<file path="config.mk">
export PLATFORM = ihp-sg13g2
export DESIGN_NAME = mdu_flat
export DESIGN_NICKNAME = d
export VERILOG_FILES = /design/src/rtl/mdu_if.sv /design/src/rtl/mdu.sv /design/src/flat_wrapper.sv
export SDC_FILE = /design/constraint.sdc
export NUM_CORES = 1
export LEC_CHECK = 0
export BUFFER_PORTS_ARGS = -buffer_cell sg13g2_buf_2
export CORE_AREA = 18 18 306 309
export CTS_CLUSTER_DIAMETER = 200
export DETAILED_ROUTE_END_ITERATION = 6
export DIE_AREA = 0 0 324 327
export HOLD_SLACK_MARGIN = 0.03
export PLACE_DENSITY_LB_ADDON = 0.08
export SYNTH_ARGS = -nofsm -noshare
export SYNTH_HDL_FRONTEND = slang
export SYNTH_SLANG_ARGS = --single-unit
</file>
<file path="constraint.sdc">
create_clock -name clk -period 2.7 [get_ports clk]
set_input_delay 0.27 -clock clk [delete_from_list [all_inputs] [get_ports clk]]
set_output_delay 0.27 -clock clk [all_outputs]
set_load 0.05 [all_outputs]
</file>
<file path="src/rtl/mdu_if.sv">
// Operand/result bundle between the execute stage and the multiply/divide unit.
// The master drives requests and operands; the slave (mdu) returns status and HI/LO.
interface mdu_if #(
    parameter int WIDTH = 32
);
    logic             start;
    logic [1:0]       op;
    logic [WIDTH-1:0] a;
    logic [WIDTH-1:0] b;
    logic             busy;
    logic             done;
    logic [WIDTH-1:0] hi;
    logic [WIDTH-1:0] lo;
    logic             dz;

    modport master (output start, op, a, b, input busy, done, hi, lo, dz);
    modport slave  (input start, op, a, b, output busy, done, hi, lo, dz);
endinterface

</file>
<file path="src/rtl/mdu.sv">
// Iterative multiply/divide: WIDTH cycles from the accepting edge to done; divide by zero finishes in one cycle.
// Backpressure: busy stalls the core; start is taken only in IDLE or DONE, ignored in RUN. Signed ops need MDU_SIGNED_EN.
module mdu #(
    parameter int WIDTH = 32
) (
    input logic   clk,
    input logic   reset,
    mdu_if.slave  mif
);
    localparam int CW = (WIDTH > 2) ? $clog2(WIDTH) : 1;

    typedef enum logic [1:0] {S_IDLE, S_RUN, S_DONE} state_t;

    state_t             state_q, state_d;
    logic [CW-1:0]      cnt_q, cnt_d;
    logic               is_div_q, is_div_d;
    logic [WIDTH-1:0]   m_q, m_d;
    logic [2*WIDTH-1:0] p_q, p_d;
    logic               busy_q, busy_d;
    logic               done_q, done_d;
    logic               dz_q, dz_d;
    logic [WIDTH-1:0]   hi_q, hi_d;
    logic [WIDTH-1:0]   lo_q, lo_d;

    logic [WIDTH-1:0]   mag_a, mag_b;
    logic [WIDTH:0]     mul_sum, div_trial;
    logic [2*WIDTH-1:0] step;
    logic [WIDTH-1:0]   res_hi, res_lo;

    // p_q holds {partial product, multiplier} for multiply, {remainder, dividend} for divide.
    always_comb begin
        mul_sum   = {1'b0, p_q[2*WIDTH-1:WIDTH]} + {1'b0, (p_q[0] ? m_q : {WIDTH{1'b0}})};
        div_trial = p_q[2*WIDTH-1:WIDTH-1] - {1'b0, m_q};
        if (is_div_q) begin
            if (div_trial[WIDTH])
                step = {p_q[2*WIDTH-2:0], 1'b0};
            else
                step = {div_trial[WIDTH-1:0], p_q[WIDTH-2:0], 1'b1};
        end else begin
            step = {mul_sum, p_q[WIDTH-1:1]};
        end
    end

`ifdef MDU_SIGNED_EN
    logic               a_neg, b_neg;
    logic               neg_q, neg_d, rneg_q, rneg_d;
    logic [2*WIDTH-1:0] prod_fix;

    assign a_neg = mif.op[0] & mif.a[WIDTH-1];
    assign b_neg = mif.op[0] & mif.b[WIDTH-1];
    assign mag_a = a_neg ? -mif.a : mif.a;
    assign mag_b = b_neg ? -mif.b : mif.b;

    always_comb begin
        neg_d  = neg_q;
        rneg_d = rneg_q;
        if (mif.start && (state_q != S_RUN)) begin
            neg_d  = a_neg ^ b_neg;
            rneg_d = a_neg;
        end
    end

    always_ff @(posedge clk) begin
        if (reset) begin
            neg_q  <= 1'b0;
            rneg_q <= 1'b0;
        end else begin
            neg_q  <= neg_d;
            rneg_q <= rneg_d;
        end
    end

    // Quotient and product follow the sign XOR; the remainder follows the dividend.
    always_comb begin
        prod_fix = neg_q ? -step : step;
        if (is_div_q) begin
            res_lo = neg_q  ? -step[WIDTH-1:0]       : step[WIDTH-1:0];
            res_hi = rneg_q ? -step[2*WIDTH-1:WIDTH] : step[2*WIDTH-1:WIDTH];
        end else begin
            res_lo = prod_fix[WIDTH-1:0];
            res_hi = prod_fix[2*WIDTH-1:WIDTH];
        end
    end
`else
    logic unused_op0;
    assign unused_op0 = mif.op[0];
    assign mag_a  = mif.a;
    assign mag_b  = mif.b;
    assign res_lo = step[WIDTH-1:0];
    assign res_hi = step[2*WIDTH-1:WIDTH];
`endif

    always_comb begin
        state_d  = state_q;
        cnt_d    = cnt_q;
        is_div_d = is_div_q;
        m_d      = m_q;
        p_d      = p_q;
        dz_d     = dz_q;
        hi_d     = hi_q;
        lo_d     = lo_q;
        case (state_q)
            S_IDLE, S_DONE: begin
                state_d = S_IDLE;
                if (mif.start) begin
                    is_div_d = mif.op[1];
                    if (mif.op[1] && (mif.b == '0)) begin
                        state_d = S_DONE;
                        hi_d    = mif.a;
                        lo_d    = '1;
                        dz_d    = 1'b1;
                    end else begin
                        state_d = S_RUN;
                        cnt_d   = CW'(WIDTH - 1);
                        m_d     = mif.op[1] ? mag_b : mag_a;
                        p_d     = {{WIDTH{1'b0}}, (mif.op[1] ? mag_a : mag_b)};
                    end
                end
            end
            S_RUN: begin
                p_d = step;
                if (cnt_q == '0) begin
                    state_d = S_DONE;
                    hi_d    = res_hi;
                    lo_d    = res_lo;
                    dz_d    = 1'b0;
                end else begin
                    cnt_d = cnt_q - 1'b1;
                end
            end
            default: state_d = S_IDLE;
        endcase
        busy_d = (state_d == S_RUN);
        done_d = (state_d == S_DONE);
    end

    always_ff @(posedge clk) begin
        if (reset) begin
            state_q  <= S_IDLE;
            cnt_q    <= '0;
            is_div_q <= 1'b0;
            m_q      <= '0;
            p_q      <= '0;
            busy_q   <= 1'b0;
            done_q   <= 1'b0;
            dz_q     <= 1'b0;
            hi_q     <= '0;
            lo_q     <= '0;
        end else begin
            state_q  <= state_d;
            cnt_q    <= cnt_d;
            is_div_q <= is_div_d;
            m_q      <= m_d;
            p_q      <= p_d;
            busy_q   <= busy_d;
            done_q   <= done_d;
            dz_q     <= dz_d;
            hi_q     <= hi_d;
            lo_q     <= lo_d;
        end
    end

    assign mif.busy = busy_q;
    assign mif.done = done_q;
    assign mif.dz   = dz_q;
    assign mif.hi   = hi_q;
    assign mif.lo   = lo_q;
endmodule

</file>
<file path="src/flat_wrapper.sv">
// flat-port wrapper written by rule: the top's interface ports become plain ports
module mdu_flat 
#(
    parameter int WIDTH = 32
)
  (clk, reset, mif_start, mif_op, mif_a, mif_b, mif_busy, mif_done, mif_hi, mif_lo, mif_dz);
  mdu_if #(.WIDTH(WIDTH)) mif_i ();
  input logic clk;
  input logic reset;
  input wire logic [$bits(mif_i.start)-1:0] mif_start;
  input wire logic [$bits(mif_i.op)-1:0] mif_op;
  input wire logic [$bits(mif_i.a)-1:0] mif_a;
  input wire logic [$bits(mif_i.b)-1:0] mif_b;
  output wire logic [$bits(mif_i.busy)-1:0] mif_busy;
  output wire logic [$bits(mif_i.done)-1:0] mif_done;
  output wire logic [$bits(mif_i.hi)-1:0] mif_hi;
  output wire logic [$bits(mif_i.lo)-1:0] mif_lo;
  output wire logic [$bits(mif_i.dz)-1:0] mif_dz;
  assign mif_i.start = mif_start;
  assign mif_i.op = mif_op;
  assign mif_i.a = mif_a;
  assign mif_i.b = mif_b;
  assign mif_busy = mif_i.busy;
  assign mif_done = mif_i.done;
  assign mif_hi = mif_i.hi;
  assign mif_lo = mif_i.lo;
  assign mif_dz = mif_i.dz;
  mdu #(.WIDTH(WIDTH)) u_core (.clk(clk), .reset(reset), .mif(mif_i));
endmodule
</file>
# Yosys cells after proc, flatten, opt, wreduce, memory -nomap -nowiden
# Index checks and enable logic that the tools add are counted.
[totals] reg_bits=171 out_inout_bits=67 wordCells=62
[classes] n_addsub=3 n_eq_ne=9 n_mux=28 n_bitwise=1 reduce_logical=11
[op_table] cell="$mux 32" count=9
[op_table] cell="$mux 64" count=4
[op_table] cell="$pmux 32 s2" count=2
[op_table] cell="$pmux 64 s2" count=1
[op_table] cell="$add 32x32->33" count=1
[op_table] cell="$sub 33x32->33" count=1
[op_table] cell="$logic_not 32->1" count=1
[op_table] cell="$mux 5" count=3
[op_table] cell="$pmux 5 s2" count=1
[op_table] cell="$reduce_and 4->1" count=2
[op_table] cell="$mux 2" count=3
[op_table] cell="$ne 2x2->1 const B" count=3
[op_table] cell="$reduce_and 3->1" count=2
[op_table] cell="$logic_not 5->1" count=1
[op_table] cell="$sub 5x1->5 const B" count=1
[op_table] cell="$eq 2x1->1 const B" count=2
[op_table] cell="$eq 2x2->1 const B" count=2
[op_table] cell="$ne 2x1->1 const B" count=2
[op_table] cell="$pmux 2 s2" count=1
[op_table] cell="$mux 1" count=3
[op_table] cell="$logic_not 2->1" count=1
[op_table] cell="$pmux 1 s2" count=1
[op_table] cell="$reduce_and 2->1" count=1
[op_table] cell="$reduce_bool 2->1" count=1
[op_table] cell="3 further kinds" count=3

# Depth between registers and ports, before layout
# Gate-level depths: netlist of the first run.
[depth] word_depth=6 mapped_depth=19 mapped_depth_nobuf=14

# Worst setup path before layout of the first run
# No wires, ideal clock.
[synth_timing] path_kind="register to register" startpoint="register u_core.m_q[17]" endpoint="register u_core.hi_q[5] (netlist: u_core.mif.hi[5])" setup_ns=0.127 t_arrival_ns=2.137 required_ns=2.573 slack_ns=0.436 stages_incl_launch_ff=20 n_path_buf=5 synth_period_minus_slack_ns=2.264 cell_sequence="dfrbpq_1 -> buf_2 -> buf_8 -> xnor2_1 -> and4_1 -> and2_1 -> and4_1 -> o21ai_1 -> buf_4 -> a21oi_2 -> o21ai_1 -> a221oi_1 -> o21ai_1 -> a21oi_2 -> buf_8 -> buf_8 -> mux2_1 -> mux2_1 -> nand3_1 -> a21oi_1"
[synth_between] elab_chain_cells=5
[synth_rtl] item="from (decl)" line="mdu.sv:17" source="logic [WIDTH-1:0] m_q, m_d;"
[synth_rtl] item="from (signal assigned)" line="mdu.sv:153" source="m_q <= m_d;"
[synth_rtl] item="$sub 33x32->33" line="mdu.sv:33" source="div_trial = p_q[2*WIDTH-1:WIDTH-1] - {1'b0, m_q};"
[synth_rtl] item="$mux 64" line="mdu.sv:35" source="if (div_trial[WIDTH])"
[synth_rtl] item="$mux 64" line="mdu.sv:34" source="if (is_div_q) begin"
[synth_rtl] item="$mux 32" line="mdu.sv:122" source="if (cnt_q == '0) begin"
[synth_rtl] item="$pmux 32 s2" line="mdu.sv:102" source="case (state_q)"
[synth_rtl] item="to (signal assigned)" line="mdu.sv:158" source="hi_q <= hi_d;"
[synth_rtl] item="to (decl)" line="mdu.sv:22" source="logic [WIDTH-1:0] hi_q, hi_d;"
# Every way passes these cells. The select of a mux whose other input is x is not followed.
# A chain may end at the register's enable or synchronous reset.

# Worst setup path after layout of the first run
[layout_timing] startpoint="register u_core.m_q[0]" endpoint="register u_core.hi_q[24] (netlist: u_core.mif.hi[24])"
[layout_between] elab_chain_cells=5 elab_cells_between_ends=7
[layout_rtl] item="$sub 33x32->33 or $mux 32 (tied branches)" line="mdu.sv:33, mdu.sv:32"
[layout_rtl] item="$mux 64 or $add 32x32->33 (tied branches)" line="mdu.sv:35, mdu.sv:32"
[layout_rtl] item="$mux 64 *" line="mdu.sv:34"
[layout_rtl] item="$mux 32 *" line="mdu.sv:122"
[layout_rtl] item="$pmux 32 s2 *" line="mdu.sv:102"
# Every way passes the cells marked *; elsewhere a longest branch is shown, timed or not. The select of a mux whose other input is x is not followed.

==> results of run 1 <==
## final timing paths
kind | end | cells past startpoint | startpoint | slack (ns)
worst min-delay path | u_core.mif.hi[28] | 3 | mif_a[28] | 0.21
worst max-delay path | u_core.mif.hi[24] | 21 | u_core.m_q[0] | -0.12
worst min register to register | u_core.mif.dz | 2 | u_core.mif.dz | 0.30
worst max register to register | u_core.mif.hi[24] | 21 | u_core.m_q[0] | -0.12
## metal layers
metal	GRT usage (%)	part of all wire, %	vias to the layer above
Metal2	22.66	48	7251
Metal1	-	-	8009
Metal4	0.6848	4.2	0
Metal3	16.74	48	388
Metal5	0	0	-
## layout make-up
cell class              instances  area (um2)  share of cell area (%)
multi-input cells            1595       15650                   47.78
flip-flops and latches        169        8288                   25.31
repair buffers                569        5002                   15.27
clock buffers                  49        2223                   6.786
tie cells                     169        1227                   3.745
inverters                      56       313.9                  0.9584
clock inverters                 9       48.99                  0.1496
## tightest hold or removal path, cell delays in order
cell     delay (ns)
buf_2          0.07
a22oi_1        0.07
a21oi_1        0.06
## cell usage after synthesis (all sizes together)
cell type / n / area [um2]
a21o: 20 / 254.0
nor3: 90 / 823.7
nand2b: 45 / 408.2
a221oi: 25 / 362.9
and3: 12 / 152.4
buf: 225 / 2119
inv: 56 / 313.9
tiehi: 1 / 7.258
nand2: 277 / 2021
xnor2: 83 / 1205
or3: 5 / 63.50
dfrbpq: 169 / 8279
nor2b: 35 / 335.7
or2: 10 / 90.72
nand3: 62 / 562.5
mux2: 75 / 1361
and2: 86 / 780.2
a22oi: 51 / 553.3
nor2: 234 / 1709
nor4: 16 / 217.7
and4: 9 / 130.6
o21ai: 164 / 1488
nand3b: 7 / 88.91
xor2: 29 / 420.9
a21oi: 239 / 2217
nand4: 18 / 196.0
or4: 3 / 43.55
## kinds of logic after synthesis
group / Yosys count
flops: 169
buf+inv: 281
compound gates: 499
other cells: 1
simple gates: 909
xor+xnor: 112
mux: 75
## per-stage QoR
stage               util (%)  total power [mW]  hold slack, ns  TNS (ns)  std cells
floorplan                  -             4.692          0.3045         0       2214
global placement       35.89             5.186          0.2968    -1.710       2503
detailed placement     35.89             5.192          0.2985    -2.663       2503
CTS                    39.22             8.959          0.1283   -0.2608       2606
global route           39.65             9.297          0.1719    -14.19       2616
finish                 39.65             8.960          0.2096    -2.397       2616
## state kept, by name, indices dropped and copies added, names as in the netlist
register,flops
u_core.is_div_q,1
u_core.state_q,2
u_core.mif.dz,1
u_core.cnt_q,5
u_core.p_q,64
u_core.mif.lo,32
u_core.mif.hi,32
u_core.m_q,32
## power by group
group	switching, mW	internal [mW]
clock network	1.07	2.64
registers	0.103	3.60
logic	0.930	0.610
## timing repair
item,in CTS,in global routing
pin swaps,38,47
endpoints found under the hold margin,0,0
setup buffers,45,21
cloned,0,0
endpoints found under the setup margin,42,66
gates resized for setup,25,40
==> results_dict.tcl, run 1 <==
set metrics [dict create \
    worstPathArrival_ns 2.99 \
    metal2_wire_length_um 38830 \
    hpwlAfterDp_um 65500 \
    worstSkewPairLatency_ns 0.30 \
    num-fill-cells 5457 \
    count_of_input_and_output_buffers 134 \
    avgRoutedWirePerCell_um 30.79 \
    critPathMaxFanout 4 \
    synth_simple_gate_area_share_pct 29.09 \
    grt.total_usage_pct 9.856 \
    cts_sink_cnt 169 \
    antenna_found_initial 0 \
    avgSynthCellArea_um2 12.81 \
    final-hold-violation-count 0 \
    drive_above_1_share_pct 12.39 \
    antenna_nets_post_route 0 \
    die_h_um 327 \
    clk_path_buf_depth 3 \
    globalRoute.totalOverflow 0 \
    routed-wl-metal4_um 3412 \
    final_common_cell "buf_1" \
    floorplan.initialDensity_pct 31.73 \
    totalWireLength_um 80540 \
    via_count 15650 \
    route.detailed.vias_per_inst 5.982 \
    drv_cap 0 \
    irDropWorstVdd_uv 8842 \
    timing.final.setup_violations 51 \
    tritoncts.num_buffers 49 \
    synth.area.mux_share_pct 5.193 \
    synth.cell_area_mm2 0.02621 \
    fraction_of_the_mapped_netlist_area_in_compound_gates_pct 18.60 \
    synthDistinctLibCells 38 \
    post-route-min-period_ns 2.818 \
    skew_ns 0.01242 \
    n_taps 0 \
    detailroute.wirelength.metal3_um 38300 \
    design.final.nets 2678 \
    final_cell_area_mm2 0.03275 \
    max_slew_margin_pct 75.83 \
    die_ar_mm2 0.1059 \
    tightest_slew_ns 0.6060 \
    violations_in_the_final_reports "fanout limit, setup timing" \
    cts_root_buffer "buf_16" \
    combinational_family_with_the_most_area_after_synthesis "simple AND/OR/NAND/NOR gates" \
    synth-xor-area-share_pct 6.204 \
    fp-row-count 76 \
    crit_chain "buf_2 -> nor2b_2 -> buf_2 -> a21oi_2 -> a221oi_1 -> buf_2 -> a21oi_2 -> o21ai_1 -> buf_4 -> a21oi_2 -> o21ai_1 -> a221oi_1 -> o21ai_1 -> a21oi_2 -> buf_8 -> buf_16 -> buf_4 -> mux2_1 -> mux2_1 -> or3_1 -> a21oi_2" \
    pre_cts_ws_ns -0.1631 \
    critical_path_buf_inv_count 7 \
    static-leakage-power_nw 3254 \
    rsz0062_at_grt "true" \
    required_ns 2.87 \
    crit_slowest_cell "a221oi_1" \
    syn2layout_area_growth_pct 24.97 \
    first_drt_pass_iteration_count 5 \
    timing.critical_path.mode_cell "a21oi_2" \
    drc 0 \
    timing.final.ws_setup_ns -0.1176 \
    synth.ff_latch_count 169 \
    core_mm2 0.08260 \
    worst_path_dominant_cell_family "compound AO/OA/AOI/OAI gates" \
    cts.clk_slew.worst_paths_ns 0.02 \
    synthCells 2046 \
    max_clock_freq_mhz 354.9 \
    max_fanout_violation_count 1 \
    io_pins 136 \
    most-common-layout-cells "buf_1, nand2_1, nor2_1" \
    dieWidth_um 324 \
    detail_route.iter0.violations 788 \
    worst_setup_path_start_kind "register" \
    grt_pass1_vias 15960 \
    ant_diodes 0 \
    h-tree-depth 5 \
    path_class "register to register" \
    postPlaceCellArea_mm2 0.02965 \
    power_density_mw_per_mm2 273.6 \
    timing_max_transition_violations_final 0 \
    grt_max_degree 17 \
    status "finished with violations" \
    hold_path.class "input pin to register" \
    holdBufCountCts 0 \
    critPathCaptureType "register" \
    tritoncts "done" \
    gp_routability_congestion 0.5363 \
    fin_crit_sh_pct 104.4 \
    seq_area_frac_synth_pct 31.59 \
    critical-path-max-stage-delay_ns 0.20 \
    synthesis.yosys.warnings 1 \
    grt_first_pass_wirelength_um 118600 \
]
(Power assumes the default switching activity.)
==> run 2, diff against run 1 <==
Settings changed: CORE_AREA 18 18 306 309 to 18 18 225 228, DIE_AREA 0 0 324 327 to 0 0 243 246, GPL_ROUTABILITY_DRIVEN set to 1.
==> run 2 against run 1 <==
The run ends with fanout limit unresolved. Wire length shrank 15%. Setup slack gained 0.14 ns. Cell count shrank 2.8%. Worst hold slack lost 0.14 ns. Combinational power shrank 8%. First-iteration DRC count grew 98%. Critical path depth grew 1. Clock-buffer cell count is the same. Non-clock buffer count shrank 72. Sequential share of layout area grew 1.3 points. Clock skew shrank 0.0036 ns. Power shrank 13%. Critical path type unchanged. Critical endpoint is now u_core.mif.lo[0]. Largest cell class unchanged.
==> results_dict.tcl, run 2 (synthesis gave the netlist of run 1 again) <==
set metrics [dict create \
    first_drt_pass_iteration_count 5 \
    fp-row-count 55 \
    finalSetupTns_ns 0 \
    dieWidth_um 243 \
    grt_first_pass_wirelength_um 102700 \
    io_pins 136 \
    core_mm2 0.04291 \
    worstReg2RegStart "u_core.m_q[3]" \
    grt_pass1_vias 14910 \
    count_of_input_and_output_buffers 134 \
    antenna_nets_post_route 0 \
    detail_route.iter0.violations 1562 \
    totalWireLength_um 68210 \
    skew_ns 0.008784 \
    post-route-min-period_ns 2.679 \
    syn2layout_area_growth_pct 19.08 \
    clk_path_buf_depth 3 \
    drive_above_1_share_pct 12.15 \
    largest_register_ff_count 64 \
    design.final.nets 2606 \
    max_clock_freq_mhz 373.2 \
    antenna_found_initial 0 \
    hpwlAfterDp_um 53910 \
    rsz0062_at_grt "true" \
    power_density_mw_per_mm2 250.1 \
    use_metal2_pct 35.29 \
    static-leakage-power_nw 892.2 \
    startpoint "u_core.m_q[3]" \
    worst_setup_path_start_kind "register" \
    grt_util_metal4_pct 0.2294 \
    ant_diodes 0 \
    pre_cts_ws_ns -0.1094 \
    gr-max-usage-layer "Metal2" \
    die_h_um 246 \
    timing.final.ws_setup_ns 0.02077 \
    worstPathArrival_ns 2.92 \
    tritoncts "done" \
    cts_root_buffer "buf_8" \
    status "finished with violations" \
    die_ar_mm2 0.05978 \
    num-fill-cells 2149 \
    grt_max_degree 17 \
    timing.final.setup_violations 0 \
    worstSkewPairLatency_ns 0.38 \
    fin_cells 2544 \
    gp_routability_congestion 0.5651 \
    hold_path.class "input pin to register" \
    h-tree-depth 5 \
    route.detailed.vias_per_inst 6.266 \
    final-hold-violation-count 0 \
    critPathMaxFanout 6 \
    via_count 15940 \
    cts.clk_slew.worst_paths_ns 0.03 \
    holdBufCountCts 0 \
    tritoncts.num_buffers 49 \
    floorplan.initialDensity_pct 61.07 \
    path_class "register to register" \
    timing_max_transition_violations_final 0 \
    violations_in_the_final_reports "fanout limit" \
    max_slew_margin_pct 84.22 \
    avgRoutedWirePerCell_um 26.81 \
    placed_cells 2430 \
    registers.top_by_ff_count "u_core.p_q" \
    grt.total_usage_pct 14.64 \
    final_common_cell "buf_1" \
    final_core_util_pct 72.73 \
    drv_cap 0 \
    fraction_of_metal3_tracks_used_by_global_routing_pct 24.06 \
    fin_crit_sh_pct 99.23 \
    most-common-layout-cells "buf_1, nand2_1, nor2_1" \
    max_fanout_violation_count 1 \
    tightest_slew_ns 0.3957 \
    cts_sink_cnt 169 \
    min_delay_src "reset" \
    globalRoute.totalOverflow 0 \
    required_ns 2.94 \
    n_taps 0 \
    critPathCaptureType "register" \
    drc 0 \
    irDropWorstVdd_uv 9993 \
]
[run 2: cell types whose count changed in the layout (fill, tap and decap cells not counted), sizes merged]
cell,before,now
buf,618,546
[run 2: path summary, 6_finish.rpt]
check	cells past startpoint	endpoint	slack, ns
worst max-delay path	22	u_core.mif.lo[0]	0.02
worst min-delay path	2	u_core.mif.hi[17]	0.07
worst max register to register	22	u_core.mif.lo[0]	0.02
worst min register to register	2	u_core.mif.lo[29]	0.30
[run 2: repair_timing]
action                                  CTS  global route
resized for setup                         8            67
pin swaps                                15            66
endpoints found under the setup margin   15            65
setup buffers                            16            41
[run 2: layout make-up]
cell class                      instances  area (um2)  area share, %
Clock buffer                           49        1504          4.820
Clock inverter                          9       48.99         0.1570
Inverter                               56       313.9          1.006
Multi-Input combinational cell       1595       15650          50.15
Sequential cell                       169        8306          26.62
Tie cell                              169        1227          3.930
Timing Repair Buffer                  497        4159          13.33
[run 2: stage by stage]
step / hold WS (ns) / power [mW] / area (um2)
after floorplan: 0.3045 / 4.692 / 27430
after global placement: 0.2946 / 5.026 / 28860
after detailed placement: 0.2942 / 5.060 / 28860
after CTS: 0.06205 / 7.718 / 30560
after global routing: 0.04881 / 8.045 / 31210
final: 0.07055 / 7.805 / 31210
[run 2: routing by layer]
metal   share of wire, %  wire length (um)
Metal4               7.3              4967
Metal2                47             32210
Metal5             0.057                39
Metal3                45             30990
[run 2: power breakdown]
group	switching, mW	internal (mW)
Clock	0.908	1.77
Sequential	0.104	3.60
Combinational	0.877	0.546
[run 2: critical path, cell delays in order, from the launching register on]
cell and delay [ns]:
dfrbpq_2 0.22, nor2b_2 0.16, nor3_1 0.06, a221oi_1 0.18, buf_2 0.13, a21oi_2 0.10, o21ai_1 0.10, buf_2 0.12
buf_1 0.08, nand4_1 0.17, nand2_1 0.09, a221oi_1 0.08, o21ai_1 0.15, a21oi_2 0.09, buf_8 0.10, buf_16 0.08
buf_2 0.07, xnor2_1 0.09, buf_2 0.14, buf_8 0.08, mux2_1 0.10, nand2_2 0.07, a21oi_1 0.09
==> run 3, diff against run 2 <==
Settings changed: CORE_AREA 18 18 225 228 to 22 22 229 232, DIE_AREA 0 0 243 246 to 0 0 251 254, REMOVE_ABC_BUFFERS set to 1.
==> run 3 against run 2 <==
The run ends with fanout limit, setup timing unresolved. Clock skew increased by 0.011 ns. Global-route usage fell by 0.53 points. Non-clock buffer count decreased by 14. Critical path depth down 2. Sequential power is essentially flat. Clock-buffer cell count unchanged. Critical path type unchanged.
==> results_dict.tcl, run 3 (synthesis gave the netlist of run 1 again) <==
set metrics [dict create \
    floorplan.initialDensity_pct 60.93 \
    grt.total_usage_pct 14.11 \
    syn2layout_area_growth_pct 18.77 \
    cts_root_buffer "buf_8" \
    worstSkewPairLatency_ns 0.38 \
    h-tree-depth 5 \
    core_mm2 0.04301 \
    final-hold-violation-count 0 \
    crit_chain "xor2_1 -> nor3_2 -> a221oi_1 -> buf_2 -> buf_2 -> a21oi_2 -> o21ai_1 -> buf_2 -> buf_2 -> nand4_1 -> nand2_1 -> a221oi_1 -> o21ai_1 -> a21oi_2 -> buf_8 -> buf_1 -> mux2_1 -> mux2_1 -> nand3_1 -> a21oi_1" \
    largest_register_ff_count 64 \
    die_h_um 254 \
    postPlaceCellArea_mm2 0.02881 \
    gp_routability_congestion 0.5500 \
    timing.critical_path.mode_cell "buf_2" \
    min_delay_src "mif_a[2]" \
    metal2_wire_length_um 33340 \
    rsz0062_at_grt "true" \
    registers.top_by_ff_count "u_core.p_q" \
    worst_hold_stages 3 \
    grt_max_degree 17 \
    max_slew_margin_pct 84.24 \
    detailroute.wirelength.metal3_um 30820 \
    critPathMaxFanout 8 \
    critical_path_buf_inv_count 6 \
    worst_path_dominant_cell_family "compound AO/OA/AOI/OAI gates" \
    fp-row-count 55 \
    drc 0 \
    fin_cells 2530 \
    irDropWorstVdd_uv 12090 \
    via_count 15850 \
    totalWireLength_um 70130 \
    n_taps 0 \
    routed-wl-metal4_um 5765 \
    avgRoutedWirePerCell_um 27.72 \
    post-route-min-period_ns 2.775 \
    violations_in_the_final_reports "fanout limit, setup timing" \
    most-common-layout-cells "buf_1, nand2_1, nor2_1" \
    pre_cts_ws_ns -0.04061 \
    final_common_cell "buf_1" \
    worst_setup_path_start_kind "register" \
    required_ns 2.94 \
    drive_above_1_share_pct 12.89 \
    final_cell_area_mm2 0.03113 \
    min_to "u_core.mif.hi[2]" \
    total_power_mw 7.848 \
    top_signal_layer_used "Metal5" \
    first_drt_pass_iteration_count 5 \
    timing_max_transition_violations_final 0 \
    power.switching_mw 1.926 \
    cts.clk_slew.worst_paths_ns 0.03 \
    hold-worst-slack_ns 0.1414 \
    hpwlAfterDp_um 55260 \
    drv_cap 0 \
    max_fanout_violation_count 1 \
    globalRoute.totalOverflow 0 \
    comb_power_share_pct 18.3 \
    power.share.switching_pct 24.55 \
    r2r_end "u_core.mif.hi[23]" \
    timing.final.ws_setup_ns -0.07484 \
    placed_cells 2419 \
    worstReg2RegStart "u_core.p_q[33]" \
    worst-r2r-setup-slack_ns -0.07 \
    ant_diodes 0 \
    tritoncts.num_buffers 49 \
    max_clock_freq_mhz 360.4 \
    detail_route.iter0.violations 1203 \
    critPathCaptureType "register" \
    skew_ns 0.01966 \
    die_ar_mm2 0.06375 \
    sequentialPowerShare_pct 47.3 \
    cellInternalPower_mw 5.921 \
    io_pins 136 \
    fin_crit_sh_pct 102.8 \
    status "finished with violations" \
    power_density_mw_per_mm2 252.1 \
    antenna_found_initial 0 \
    clk_path_buf_depth 3 \
    r2r_cells 20 \
    critical-path-max-stage-delay_ns 0.22 \
    crit_slowest_cell "dfrbpq_2" \
    route.detailed.vias_per_inst 6.264 \
    path_class "register to register" \
    antenna_nets_post_route 0 \
    grt_pass1_vias 15020 \
    tritoncts "done" \
    count_of_input_and_output_buffers 134 \
    worstPathArrival_ns 3.01 \
    tightest_slew_ns 0.3953 \
    grt_first_pass_wirelength_um 103800 \
    cts_sink_cnt 169 \
    hold_path.class "input pin to register" \
    timing.final.setup_violations 14 \
    clockPowerShare_pct 34.4 \
    dieWidth_um 251 \
    holdBufCountCts 0 \
    static-leakage-power_nw 895.6 \
    design.final.nets 2592 \
]
## run 3: per-stage QoR
step / setup TNS, ns / util [%]
2_1_floorplan: -205.92 / -
4_1_cts: 0 / 70.82
3_3_place_gp: 0 / 66.99
6_report: -0.4876 / 72.37
3_5_place_dp: -0.07493 / 66.99
5_1_grt: -5.614 / 72.37
## run 3: final cells by class
cell class	instances	area (um2)
fill	2193	11880
tie	169	1227
clock buffer	49	1504
multi-input combinational	1595	15670
timing repair buffer	483	4044
inverter	56	315.7
sequential	169	8314
clock inverter	9	48.99
## run 3: power by group through the flow
stage               Combinational, mW  Clock (mW)  Sequential (mW)
floorplan                       0.781           0             3.82
global route                     1.56        2.81             3.73
CTS                              1.35        2.70             3.71
detailed placement               1.33           0             3.74
global placement                 1.30           0             3.73
finish                           1.43        2.70             3.71
## run 3: layer usage
metal,GRT usage (%),vias to the layer above
Metal5,0,-
Metal4,0.9467,20
Metal3,22.73,832
Metal2,33.95,7183
Metal1,-,7813
## run 3: worst reg2reg max path, stage by stage (launching register included)
cell and delay (ns):
dfrbpq_2 0.22, xor2_1 0.17, nor3_2 0.06, a221oi_1 0.19
buf_2 0.14, buf_2 0.08, a21oi_2 0.08, o21ai_1 0.10
buf_2 0.12, buf_2 0.09, nand4_1 0.16, nand2_1 0.09
a221oi_1 0.08, o21ai_1 0.15, a21oi_2 0.13, buf_8 0.12
buf_1 0.08, mux2_1 0.13, mux2_1 0.15, nand3_1 0.17
a21oi_1 0.12
## run 3: timing repair
action / 4_1_cts / 5_1_grt
resized for setup: 6 / 76
endpoints found under the setup margin: 12 / 64
pin swaps: 14 / 78
setup buffers: 9 / 46
## run 3: how the worst max path moves through the flow
stage	startpoint	to	slack [ns]	cells past startpoint
floorplan	mif_op[1]	u_core.p_q[63]	-2.59	9
CTS	u_core.m_q[8]	u_core.mif.hi[21]	0.0005	16
detailed placement	u_core.p_q[0]	u_core.mif.hi[28]	-0.04	17
global placement	u_core.p_q[33]	u_core.mif.hi[30]	0.01	14
global route	u_core.m_q[1]	u_core.mif.hi[28]	-0.21	17
finish	u_core.p_q[33]	u_core.mif.hi[23]	-0.07	20
